## src/rtl/controle_engarrafamento.sv

```systemverilog
// rtl/controle_engarrafamento.sv - bottling line sequencer: conveyor, filler, capper, dozen/batch control
//
// Runs one bottle at a time through ADVANCE -> FILL -> SEAL -> RELEASE -> COUNT -> CHECK.
// Counts bottles 0..11, pulses the external dozen counter once per dozen and halts the
// line when that counter reads DOZEN_LIMIT.
//
// Optional feature macro: FILL_TIMEOUT_EN
//   defined     : fill timer, FAULT state and ALARM are built
//   not defined : FILL waits for FULL indefinitely, ALARM tied to 0, FILL_TIMEOUT unused
//
// Parameters:
//   FILL_TIMEOUT  max cycles VALVE stays open before a fault (1..255)
//   SEAL_CYCLES   cycles SEAL is held per bottle (1..15)
//   DOZEN_LIMIT   dozen-counter value that ends a batch (1..10)
//
// Ports:
//   CLOCK        in   system clock, rising edge
//   RESET        in   synchronous, active-high reset
//   START        in   start / resume / acknowledge (level)
//   STOP         in   halt request (level)
//   SENSOR       in   bottle present under filler
//   FULL         in   bottle full
//   DOZEN_COUNT  in   current value of the external dozen counter
//   CONVEYOR     out  conveyor motor on
//   VALVE        out  fill valve open
//   SEAL         out  capper active
//   DOZEN_PULSE  out  one-cycle increment to the dozen counter
//   BOTTLES      out  bottles in the current dozen (0..11)
//   BATCH_DONE   out  batch complete, line halted
//   ALARM        out  fill timeout fault

module controle_engarrafamento #(
    parameter int FILL_TIMEOUT = 200,
    parameter int SEAL_CYCLES  = 4,
    parameter int DOZEN_LIMIT  = 10
) (
    input  logic       CLOCK,
    input  logic       RESET,
    input  logic       START,
    input  logic       STOP,
    input  logic       SENSOR,
    input  logic       FULL,
    input  logic [3:0] DOZEN_COUNT,
    output logic       CONVEYOR,
    output logic       VALVE,
    output logic       SEAL,
    output logic       DOZEN_PULSE,
    output logic [3:0] BOTTLES,
    output logic       BATCH_DONE,
    output logic       ALARM
);

    typedef enum logic [3:0] {
        S_IDLE,
        S_ADVANCE,
        S_FILL,
        S_SEAL,
        S_RELEASE,
        S_COUNT,
        S_CHECK,
        S_BATCH,
        S_CLEAR,
        S_CLEAR_WAIT
`ifdef FILL_TIMEOUT_EN
        , S_FAULT
`endif
    } state_t;

    localparam logic [3:0] SEAL_LAST = 4'(SEAL_CYCLES - 1);
    localparam logic [3:0] LIMIT     = 4'(DOZEN_LIMIT);

    state_t     state;
    state_t     next_state;
    logic [3:0] bottles;
    logic [3:0] seal_cnt;
    logic       stop_latch;

`ifdef FILL_TIMEOUT_EN
    localparam logic [7:0] FILL_LIMIT = 8'(FILL_TIMEOUT);
    logic [7:0] fill_cnt;
`endif

    always_comb begin
        next_state = state;
        case (state)
            S_IDLE:    if (START && !STOP) next_state = S_ADVANCE;
            S_ADVANCE: begin
                if (STOP)        next_state = S_IDLE;
                else if (SENSOR) next_state = S_FILL;
            end
            S_FILL: begin
                // FULL has priority over the timeout when both occur together
                if (FULL) next_state = S_SEAL;
`ifdef FILL_TIMEOUT_EN
                else if (fill_cnt == FILL_LIMIT) next_state = S_FAULT;
`endif
            end
            S_SEAL:    if (seal_cnt == SEAL_LAST) next_state = S_RELEASE;
            S_RELEASE: if (!SENSOR) next_state = S_COUNT;
            S_COUNT:   next_state = S_CHECK;
            S_CHECK: begin
                // DOZEN_COUNT already reflects the pulse issued in COUNT
                if (DOZEN_COUNT == LIMIT) next_state = S_BATCH;
                else if (stop_latch)      next_state = S_IDLE;
                else                      next_state = S_ADVANCE;
            end
            S_BATCH:   if (START) next_state = S_CLEAR;
            // A limit of 10 wraps with a single pulse; smaller limits keep
            // pulsing (with a settle cycle between pulses) until the counter reads 0.
            S_CLEAR:      next_state = (DOZEN_LIMIT == 10) ? S_ADVANCE : S_CLEAR_WAIT;
            S_CLEAR_WAIT: next_state = (DOZEN_COUNT == 4'd0) ? S_ADVANCE : S_CLEAR;
`ifdef FILL_TIMEOUT_EN
            S_FAULT:   if (START && !FULL) next_state = S_IDLE;
`endif
            default:   next_state = S_IDLE;
        endcase
    end

    always_ff @(posedge CLOCK) begin
        if (RESET) begin
            state      <= S_IDLE;
            bottles    <= 4'd0;
            seal_cnt   <= 4'd0;
            stop_latch <= 1'b0;
        end else begin
            state <= next_state;

            if (state == S_COUNT)
                bottles <= (bottles == 4'd11) ? 4'd0 : bottles + 4'd1;

            seal_cnt <= (state == S_SEAL && next_state == S_SEAL) ? seal_cnt + 4'd1 : 4'd0;

            // A stop during the bottle cycle lets the bottle finish and be counted
            if (next_state == S_IDLE)
                stop_latch <= 1'b0;
            else if (STOP && (state == S_FILL || state == S_SEAL || state == S_RELEASE))
                stop_latch <= 1'b1;
        end
    end

`ifdef FILL_TIMEOUT_EN
    always_ff @(posedge CLOCK) begin
        if (RESET)
            fill_cnt <= 8'd0;
        else
            fill_cnt <= (state == S_FILL && next_state == S_FILL) ? fill_cnt + 8'd1 : 8'd0;
    end

    assign ALARM = (state == S_FAULT);
`else
    assign ALARM = 1'b0;
`endif

    assign CONVEYOR    = (state == S_ADVANCE) || (state == S_RELEASE);
    assign VALVE       = (state == S_FILL);
    assign SEAL        = (state == S_SEAL);
    assign DOZEN_PULSE = ((state == S_COUNT) && (bottles == 4'd11)) || (state == S_CLEAR);
    assign BOTTLES     = bottles;
    assign BATCH_DONE  = (state == S_BATCH);

endmodule

```

## config.mk

```make
export PLATFORM = ihp-sg13g2
export DESIGN_NAME = controle_engarrafamento
export DESIGN_NICKNAME = d
export VERILOG_FILES = /design/src/rtl/controle_engarrafamento.sv
export SDC_FILE = /design/constraint.sdc
export NUM_CORES = 1
export LEC_CHECK = 0
export BUFFER_PORTS_ARGS = -buffer_cell sg13g2_buf_2
export CAP_MARGIN = 20
export CELL_PAD_IN_SITES_DETAIL_PLACEMENT = 1
export CELL_PAD_IN_SITES_GLOBAL_PLACEMENT = 1
export CORE_AREA = 24 24 87 90
export DETAILED_ROUTE_END_ITERATION = 7
export DIE_AREA = 0 0 111 114
export GPL_ROUTABILITY_DRIVEN = 0
export PLACE_DENSITY = 0.78
export SYNTH_ARGS = -nofsm -noshare
export SYNTH_HDL_FRONTEND = slang
export SYNTH_SLANG_ARGS = --single-unit
```

## constraint.sdc

```tcl
create_clock -name CLOCK -period 3.1 [get_ports CLOCK]
set_input_delay 0.62 -clock CLOCK [delete_from_list [all_inputs] [get_ports CLOCK]]
set_output_delay 0.62 -clock CLOCK [all_outputs]
set_load 0.1 [all_outputs]
```

==> results of run 1 <==
[state kept, by name, indices dropped and copies added (netlist names)]
signal / flops
state: 4
seal_cnt: 4
BOTTLES: 4
stop_latch: 1
[through the flow]
step                      instance area, um2  setup WS [ns]  cells
after floorplan                         1670           1.16    114
after global placement                  1730           1.46    131
after detailed placement                1730           1.43    131
after CTS                               1760           1.21    135
after global routing                    1760           1.11    135
final                                   1760           1.22    135
[Yosys cell counts, types with 3 or more instances]
| cell type | number |
|---|---|
| o21ai_1 | 4 |
| dfrbpq_1 | 13 |
| nor2_1 | 15 |
| nor4_1 | 5 |
| nand2b_1 | 4 |
| nand2_1 | 3 |
| inv_1 | 5 |
| xnor2_1 | 3 |
| nor2b_1 | 3 |
| a21oi_1 | 7 |
| nand3_1 | 3 |
| nor3_1 | 8 |
| or2_1 | 3 |
[final timing paths]
path,start,endpoint,slack (ns),cells after the start
setup / recovery,state[0]$_SDFF_PP0_,DOZEN_PULSE,1.22,5
hold / removal,seal_cnt[0]$_SDFF_PP0_,seal_cnt[0]$_SDFF_PP0_,0.31,1
setup reg to reg,state[1]$_SDFF_PP0_,stop_latch$_SDFFE_PP0P_,1.79,6
hold reg to reg,seal_cnt[0]$_SDFF_PP0_,seal_cnt[0]$_SDFF_PP0_,0.31,1
[layout make-up]
type	count	area share (%)
Inverter	5	1.54
Multi-Input combinational cell	77	43.8
Tie cell	14	5.76
Clock buffer	3	1.54
Timing Repair Buffer	22	10.9
Sequential cell	13	36.1
Clock inverter	1	0.309
[layer usage]
metal	global-route usage [%]	up-vias	wire (um)
Metal1	-	409	-
Metal2	9.87	365	1790
Metal3	5.34	6	1330
Metal4	0	0	13
Metal5	0	-	0
[critical path: cells and delay by family (launching register included)]
| kind | cells | cell delay (ns) |
|---|---|---|
| compound gates | 1 | 0.05 |
| buf+inv | 1 | 0.23 |
| simple gates | 3 | 0.56 |
| flops | 1 | 0.24 |
[power breakdown]
group          internal, W  switching, W  total [W]
Clock            0.0000204     0.0000323  0.0000528
Sequential        0.000226   0.000000973   0.000227
Combinational   0.00000925     0.0000177  0.0000269
[placed cells by master (no fill, tap or decap), types with 2 or more instances in the layout]
cell type / count
nand2_1: 3
buf_1: 4
nor3_1: 8
xor2_1: 2
nor2b_1: 3
nand2b_1: 4
o21ai_1: 4
a21oi_1: 7
dfrbpq_1: 13
nand3_1: 3
nor4_1: 5
xnor2_1: 3
or2_2: 2
buf_2: 21
tiehi: 13
nor2_1: 15
inv_1: 6
a21o_1: 2
or2_1: 3
a221oi_1: 2
nor2b_2: 2
[cells by family after synthesis]
group                     after synthesis  synth area share [%]
AOI/OAI and AO/OA                      15                  9.76
DFF                                    13                  40.3
buffers and inverters                  10                  9.87
xor gates and xnor gates                5                  4.59
other                                   2                 0.918
and+or+nand+nor                        57                  34.6
==> flow_summary.json, run 1 <==
{
  "fin_total_pwr_w": 0.000307,
  "tritoncts": "built",
  "fillers": 291,
  "grt_setup_unrepaired": "false",
  "wl_um": 3130,
  "cp.arrival_ns": 1.26,
  "track_usage_pct": 3.65,
  "syn_to_final_growth_pct": 11.6,
  "chipWidth_um": 111,
  "port_buffers": 18,
  "io_pins": 20,
  "core_area_mm2": 0.00380,
  "multi_input_area_um2": 773,
  "finalCriticalPeriod_ns": 1.88,
  "synth_top_area_share_pct": 40.3,
  "via_per_inst": 5.78,
  "wire_per_inst_um": 23.2,
  "crit_path_cell_trace": "nor2b_2, nand4_1, nand3b_1, o21ai_1, buf_2",
  "cts_sinks": 13,
  "cts-root-buf": "buf_2",
  "ys_ff_latch": 13,
  "hold_buffers": 0,
  "clk_pin_slew_ns": 0.07,
  "cp_slowest_cell": "dfrbpq_1",
  "htreeDepth": 1,
  "holdWs_ns": 0.313,
  "place_hpwl_um": 2690,
  "slew_headroom_pct": 90.8,
  "dr.pass1.iters": 3,
  "grt_pass1_vias": 840,
  "power_density_mw_per_mm2": 174,
  "nWellTaps": 0,
  "postLayoutCoreUtil_pct": 46.4,
  "netlist_area_mm2": 0.00158,
  "ir_worst_vdd_mv": 1.07,
  "grt-ovfl-total": 0,
  "grt_max_degree": 9,
  "seq_area_frac_synth_pct": 40.3,
  "drt_iter0_markers": 38,
  "ys.flop_type": "dfrbpq_1",
  "path_class": "reg -> out",
  "endpoint_kind": "primary output",
  "worstPathMaxFanout": 5,
  "netlist-cell-type-count": 32,
  "setup_viol": 0,
  "seq_area_um2": 637,
  "drv_fanout": 0,
  "dieHeight_um": 114,
  "cts_max_path_buffers": 2,
  "dieArea_mm2": 0.0127,
  "cts_buffers": 3,
  "ant_nets": 0,
  "clock_skew_ns": 0.00237,
  "synth_top_cell_by_area": "dfrbpq_1",
  "cp.required_ns": 2.48,
  "start_util_pct": 41.6,
  "drc_errors": 0,
  "cts.repair.resized": 0,
  "final_layout_size_suffix_gt1_share_pct": 22.2,
  "synth_warnings": 1,
  "syn_avg_cell_area_um2": 15.5,
  "antenna_found_initial": 0,
  "tightest_slew_ns": 0.230,
  "power_leakage_nw": 119,
  "antenna_cells": 0,
  "synthCells": 102,
  "finalCritPeriodShare_pct": 60.6,
  "grt_pass1_wl_um": 5120,
  "num_vias": 780,
  "fmax_mhz": 532,
  "cts_setup_buffers": 0,
  "clk_latency_ns": 0.17,
  "drv_cap": 0,
  "synth_area_leaders": "dfrbpq_1 40%, nor2_1 6.9%, buf_16 5.7%",
  "hold_violations": 0,
  "cp-start-kind": "register",
  "slew_viol_final": 0,
  "core.rowCount": 16,
  "fin_tns_setup_ns": 0,
  "num-nets-final": 146,
  "outcome": "complete, no violations",
  "worstHoldPathType": "reg -> reg",
  "critPathMaxStageDelay_ns": 0.24
}
Note: power is estimated with default switching activity, not from simulation.
==> inputs of run 2 (changes only) <==
--- a/config.mk
+++ b/config.mk
@@ -9,11 +9,11 @@
 export CAP_MARGIN = 20
 export CELL_PAD_IN_SITES_DETAIL_PLACEMENT = 1
 export CELL_PAD_IN_SITES_GLOBAL_PLACEMENT = 1
-export CORE_AREA = 24 24 87 90
+export CORE_MARGIN = 24
+export CORE_UTILIZATION = 38
 export DETAILED_ROUTE_END_ITERATION = 7
-export DIE_AREA = 0 0 111 114
 export GPL_ROUTABILITY_DRIVEN = 0
-export PLACE_DENSITY = 0.78
+export PLACE_DENSITY = 0.77
 export SYNTH_ARGS = -nofsm -noshare
 export SYNTH_HDL_FRONTEND = slang
 export SYNTH_SLANG_ARGS = --single-unit
==> constraint.sdc (replaced) <==
create_clock -name CLOCK -period 1.55 [get_ports CLOCK]
set_input_delay 0.31 -clock CLOCK [delete_from_list [all_inputs] [get_ports CLOCK]]
set_output_delay 0.31 -clock CLOCK [all_outputs]
set_load 0.1 [all_outputs]
==> run 2 against run 1 <==
Sequential share of layout area shrank 1.4 points. Critical path depth is the same. First-iteration DRC count grew 61%. Clock skew grew 0.0015 ns. Non-clock buffer count grew 5. Via count grew 1.5%. Worst setup slack lost 1.1 ns. Flip-flop and latch count is the same. Cell count grew 3.7%. Register-to-register slack lost 1.5 ns. Global-route usage shrank 0.11 points. Cell area grew 5.1%. Critical path type unchanged.
==> flow_summary.json, run 2 (synthesized netlist as in run 1, its figures left out) <==
{
  "multi_input_area_um2": 784,
  "fin_cells": 140,
  "path_buf_inv": 1,
  "layout_common_cells": "20 x buf_2, 14 x nor2_1, 13 x tiehi",
  "fillers": 298,
  "dieHeight_um": 112,
  "tightest_slew_ns": 0.254,
  "htreeDepth": 1,
  "crit_path_cell_trace": "nor2b_2, nand4_1, nand3b_1, o21ai_1, buf_16",
  "via_per_inst": 5.66,
  "core_area_mm2": 0.00389,
  "worstHoldPathType": "in -> reg",
  "finalCritPeriodShare_pct": 92.1,
  "endpoint_kind": "primary output",
  "final_common_cell": "buf_2",
  "cp.required_ns": 1.24,
  "drv_cap": 0,
  "cts_buffers": 3,
  "track_usage_pct": 3.54,
  "clock_skew_ns": 0.00392,
  "drc_errors": 0,
  "drt_iter0_markers": 61,
  "path_class": "reg -> out",
  "dp_cells": 132,
  "cp_slowest_cell": "dfrbpq_2",
  "worstPathMaxFanout": 4,
  "tritoncts": "built",
  "drv_fanout": 0,
  "fmax_mhz": 700,
  "hold_violations": 0,
  "seq_area_um2": 644,
  "chipWidth_um": 112,
  "wl_um": 3150,
  "grt_max_degree": 9,
  "cpLargestDelayFamily": "simple AND/OR/NAND/NOR gates",
  "num_vias": 792,
  "nWellTaps": 0,
  "port_buffers": 18,
  "finalCriticalPeriod_ns": 1.43,
  "critPathMaxStageDelay_ns": 0.23,
  "slew_viol_final": 0,
  "wire_per_inst_um": 22.5,
  "slew_headroom_pct": 89.9,
  "grt_pass1_wl_um": 4960,
  "num-nets-final": 151,
  "grt-ovfl-total": 0,
  "dieArea_mm2": 0.0127,
  "grt_pass1_vias": 813,
  "cts_sinks": 13,
  "place_hpwl_um": 2600,
  "cp-start-kind": "register",
  "fin_tns_setup_ns": 0,
  "ir_worst_vdd_mv": 2.19,
  "setup_viol": 0,
  "hold_buffers": 0,
  "clk_latency_ns": 0.17,
  "power_density_mw_per_mm2": 333,
  "cts_max_path_buffers": 2,
  "antenna_cells": 0,
  "outcome": "complete, no violations",
  "final_layout_size_suffix_gt1_share_pct": 25.7,
  "cp.arrival_ns": 1.12,
  "antenna_found_initial": 0,
  "ant_nets": 0,
  "start_util_pct": 40.6,
  "syn_to_final_growth_pct": 17.3,
  "core.rowCount": 16,
  "holdWs_ns": 0.282,
  "io_pins": 20,
  "power_leakage_nw": 118,
  "cts-root-buf": "buf_2",
  "clk_pin_slew_ns": 0.07,
  "dr.pass1.iters": 4
}
==> run 2: cell types whose count changed in the layout (fill, tap and decap cells not counted), sizes merged <==
cell | before | now
buf | 25 | 30
==> run 2: path summary, 6_finish.rpt <==
check                          from                      end  slack (ns)  cells after the start
max             state[0]$_SDFF_PP0_              DOZEN_PULSE        0.12                      5
min                           RESET  BOTTLES[2]$_SDFFE_PP0P_        0.28                      2
max reg2reg     state[0]$_SDFF_PP0_  stop_latch$_SDFFE_PP0P_        0.25                      6
min reg2reg  seal_cnt[0]$_SDFF_PP0_   seal_cnt[0]$_SDFF_PP0_        0.31                      1
==> run 2: area by class of cell <==
class / count / share of cell area, %
tie cells: 14 / 5.48
multi-input cells: 77 / 42.3
clock inverters: 1 / 0.294
flip-flops and latches: 13 / 34.7
repair buffers: 27 / 14.3
inverters: 5 / 1.47
clock buffers: 3 / 1.47
==> run 2: power by group <==
| group | total [W] | switching, W | internal, W |
|---|---|---|---|
| combinational | 0.0000555 | 0.0000359 | 0.0000196 |
| sequential | 0.000455 | 0.00000217 | 0.000453 |
| clock | 0.000108 | 0.0000669 | 0.0000409 |
==> run 2: per-stage QoR <==
stage               utilization, %  setup WS, ns  instance area [um2]  power [W]
finish                        47.7         0.122                 1850   0.000618
global route                  47.7      -0.00227                 1850   0.000642
CTS                           46.8        0.0359                 1820   0.000620
detailed placement            46.0         0.231                 1790   0.000518
global placement              46.0         0.268                 1790   0.000517
floorplan                        -       0.00340                 1680   0.000509
==> run 2: what timing repair did <==
item	CTS	global route
setup endpoints to repair	0	1
gates resized for setup	0	2
setup buffers	0	4
==> run 2: per-layer routing <==
layer	track usage, %	wire length [um]	share of wire (%)
Metal2	9.45	1680	53
Metal3	5.23	1380	44
Metal4	0	89	2.8
Metal5	0	0	0
==> inputs of run 3 (changes only) <==
--- a/config.mk
+++ b/config.mk
@@ -8,11 +8,13 @@
 export BUFFER_PORTS_ARGS = -buffer_cell sg13g2_buf_2
 export CAP_MARGIN = 20
 export CELL_PAD_IN_SITES_DETAIL_PLACEMENT = 1
-export CELL_PAD_IN_SITES_GLOBAL_PLACEMENT = 1
+export CELL_PAD_IN_SITES_GLOBAL_PLACEMENT = 2
+export CORE_ASPECT_RATIO = 1.1
 export CORE_MARGIN = 24
-export CORE_UTILIZATION = 38
+export CORE_UTILIZATION = 31
 export DETAILED_ROUTE_END_ITERATION = 7
 export GPL_ROUTABILITY_DRIVEN = 0
+export GPL_TIMING_DRIVEN = 0
 export PLACE_DENSITY = 0.77
 export SYNTH_ARGS = -nofsm -noshare
 export SYNTH_HDL_FRONTEND = slang
==> run 3 against run 2 <==
Total power up 7.7%. Cell area up 4.3%. Non-clock buffer count up 4. Count of clock-buffer cells in the layout unchanged. Fmax up 1.3%. Worst setup slack better by 0.018 ns. Hold slack better by 0.0041 ns. Core utilization down 7.9 points. Sequential power about the same. Flip-flop and latch count unchanged. Largest cell class unchanged.
==> flow_summary.json, run 3 (synthesized netlist as in run 1, its figures left out) <==
{
  "outcome": "complete, no violations",
  "dieHeight_um": 123,
  "setup_viol": 0,
  "clk_pin_slew_ns": 0.05,
  "dieArea_mm2": 0.0143,
  "clk_latency_ns": 0.18,
  "antenna_found_initial": 0,
  "ir_worst_vdd_mv": 1.88,
  "cpLargestDelayFamily": "simple AND/OR/NAND/NOR gates",
  "io_pins": 20,
  "power_density_mw_per_mm2": 344,
  "grt_pass1_wl_um": 5130,
  "slew_viol_final": 0,
  "place_hpwl_um": 2670,
  "tightest_slew_ns": 0.275,
  "cp.arrival_ns": 1.10,
  "endpoint_kind": "primary output",
  "hold_depth": 2,
  "layout_common_cells": "16 x buf_2, 14 x nor2_1, 13 x tiehi",
  "grt_max_degree": 9,
  "slew_headroom_pct": 89.0,
  "path_class": "reg -> out",
  "finalCriticalPeriod_ns": 1.41,
  "crit_path_frequent_cell": "buf_8",
  "reg2reg_from": "state[2]$_SDFF_PP0_",
  "drc_errors": 0,
  "hold_violations": 0,
  "worstPathMaxFanout": 8,
  "hold_buffers": 0,
  "antenna_cells": 0,
  "tritoncts": "built",
  "min-delay-start": "RESET",
  "num-nets-final": 155,
  "core_area_mm2": 0.00486,
  "grt-ovfl-total": 0,
  "crit_path_cell_trace": "buf_8, nor2b_2, nand4_1, nand3b_1, o21ai_1, buf_8",
  "cts_sinks": 13,
  "postLayoutCoreUtil_pct": 39.8,
  "multi_input_area_um2": 784,
  "grt_setup_unrepaired": "false",
  "fmax_mhz": 709,
  "htreeDepth": 1,
  "wire_per_inst_um": 23.2,
  "syn_to_final_growth_pct": 22.4,
  "final_layout_size_suffix_gt1_share_pct": 27.8,
  "final_common_cell": "buf_2",
  "cts-root-buf": "buf_4",
  "hold_path_end": "state[1]$_SDFF_PP0_",
  "cp_slowest_cell": "dfrbpq_2",
  "critPathMaxStageDelay_ns": 0.21,
  "port_buffers": 17,
  "ant_nets": 0,
  "drt_iter0_markers": 27,
  "drv_cap": 0,
  "fin_tns_setup_ns": 0,
  "fillers": 374,
  "grt_pass1_vias": 834,
  "power_leakage_nw": 175,
  "chipWidth_um": 116,
  "worstHoldPathType": "in -> reg",
  "wl_um": 3340,
  "reg2regPathDepth": 8,
  "dr.pass1.iters": 3,
  "nWellTaps": 0,
  "seq_area_um2": 646,
  "num_vias": 779,
  "core.rowCount": 19,
  "r2r_setup_slack_ns": 0.35,
  "start_util_pct": 32.5,
  "r2r_end": "stop_latch$_SDFFE_PP0P_",
  "cts_buffers": 3,
  "drv_fanout": 0,
  "track_usage_pct": 3.20,
  "cp.required_ns": 1.24,
  "cts_max_path_buffers": 2,
  "clock_skew_ns": 0.00450,
  "finalCritPeriodShare_pct": 91.0,
  "cp-start-kind": "register",
  "path_buf_inv": 2,
  "via_per_inst": 5.41
}
-- run 3: cell types whose count changed in the layout (fill, tap and decap cells not counted) --
| cell | delta |
|---|---|
| buf_4 | +4 |
| buf_2 | -4 |
| dfrbpq_2 | +1 |
| dfrbpq_1 | -1 |
| buf_8 | +4 |
| buf_1 | +1 |
| buf_16 | -1 |
-- run 3: worst register-to-register path, delay by kind of cell (launching register included) --
family	cells	stage delay, ns
AOI/OAI and AO/OA	2	0.23
DFF	1	0.21
buffers and inverters	3	0.25
and+or+nand+nor	3	0.37
-- run 3: cell type report --
| type | instances | area share, % |
|---|---|---|
| Clock buffer | 3 | 2.25 |
| Multi-Input combinational cell | 77 | 40.5 |
| Sequential cell | 13 | 33.4 |
| Clock inverter | 1 | 0.281 |
| Tie cell | 14 | 5.25 |
| Inverter | 5 | 1.41 |
| Timing Repair Buffer | 28 | 14.9 |
| Buffer | 3 | 1.97 |
-- run 3: timing repair --
action,in CTS,in global routing
setup buffers,4,3
resized for setup,8,5
endpoints found under the setup margin,1,1
endpoints found under the hold margin,0,0
pin swaps,1,1
-- run 3: worst max-delay path by stage --
| stage | from | to | slack [ns] | depth (start not counted) |
|---|---|---|---|---|
| after floorplan | state[2]$_SDFF_PP0_ | DOZEN_PULSE | 0.003 | 3 |
| after detailed placement | state[2]$_SDFF_PP0_ | DOZEN_PULSE | -0.15 | 7 |
| after global placement | state[2]$_SDFF_PP0_ | DOZEN_PULSE | 0.08 | 6 |
| final | state[2]$_SDFF_PP0_ | DOZEN_PULSE | 0.14 | 6 |
| after CTS | state[2]$_SDFF_PP0_ | DOZEN_PULSE | 0.009 | 7 |
| after global routing | state[0]$_SDFF_PP0_ | DOZEN_PULSE | 0.02 | 6 |
-- run 3: where the power goes --
group | internal [W] | switching (W)
logic | 0.0000242 | 0.0000374
registers | 0.000456 | 0.00000230
clock network | 0.0000734 | 0.0000722
-- run 3: metrics by stage --
stage	worst slack [ns]	cell area [um2]	hold WS [ns]	power, W	cells
after floorplan	0.00340	1680	0.269	0.000509	114
after global placement	0.0838	1840	0.294	0.000524	131
after detailed placement	-0.148	1870	0.299	0.000527	135
after CTS	0.00871	1970	0.288	0.000677	143
after global routing	0.0154	1930	0.289	0.000690	144
final	0.140	1930	0.286	0.000666	144
-- run 3: per-layer routing --
layer   vias to the layer above  global-route usage, %  wire length (um)
Metal3                        4                   4.77              1380
Metal5                        -                      0                 0
Metal4                        0                      0                23
Metal2                      347                   8.45              1940
Metal1                      428                      -                 -
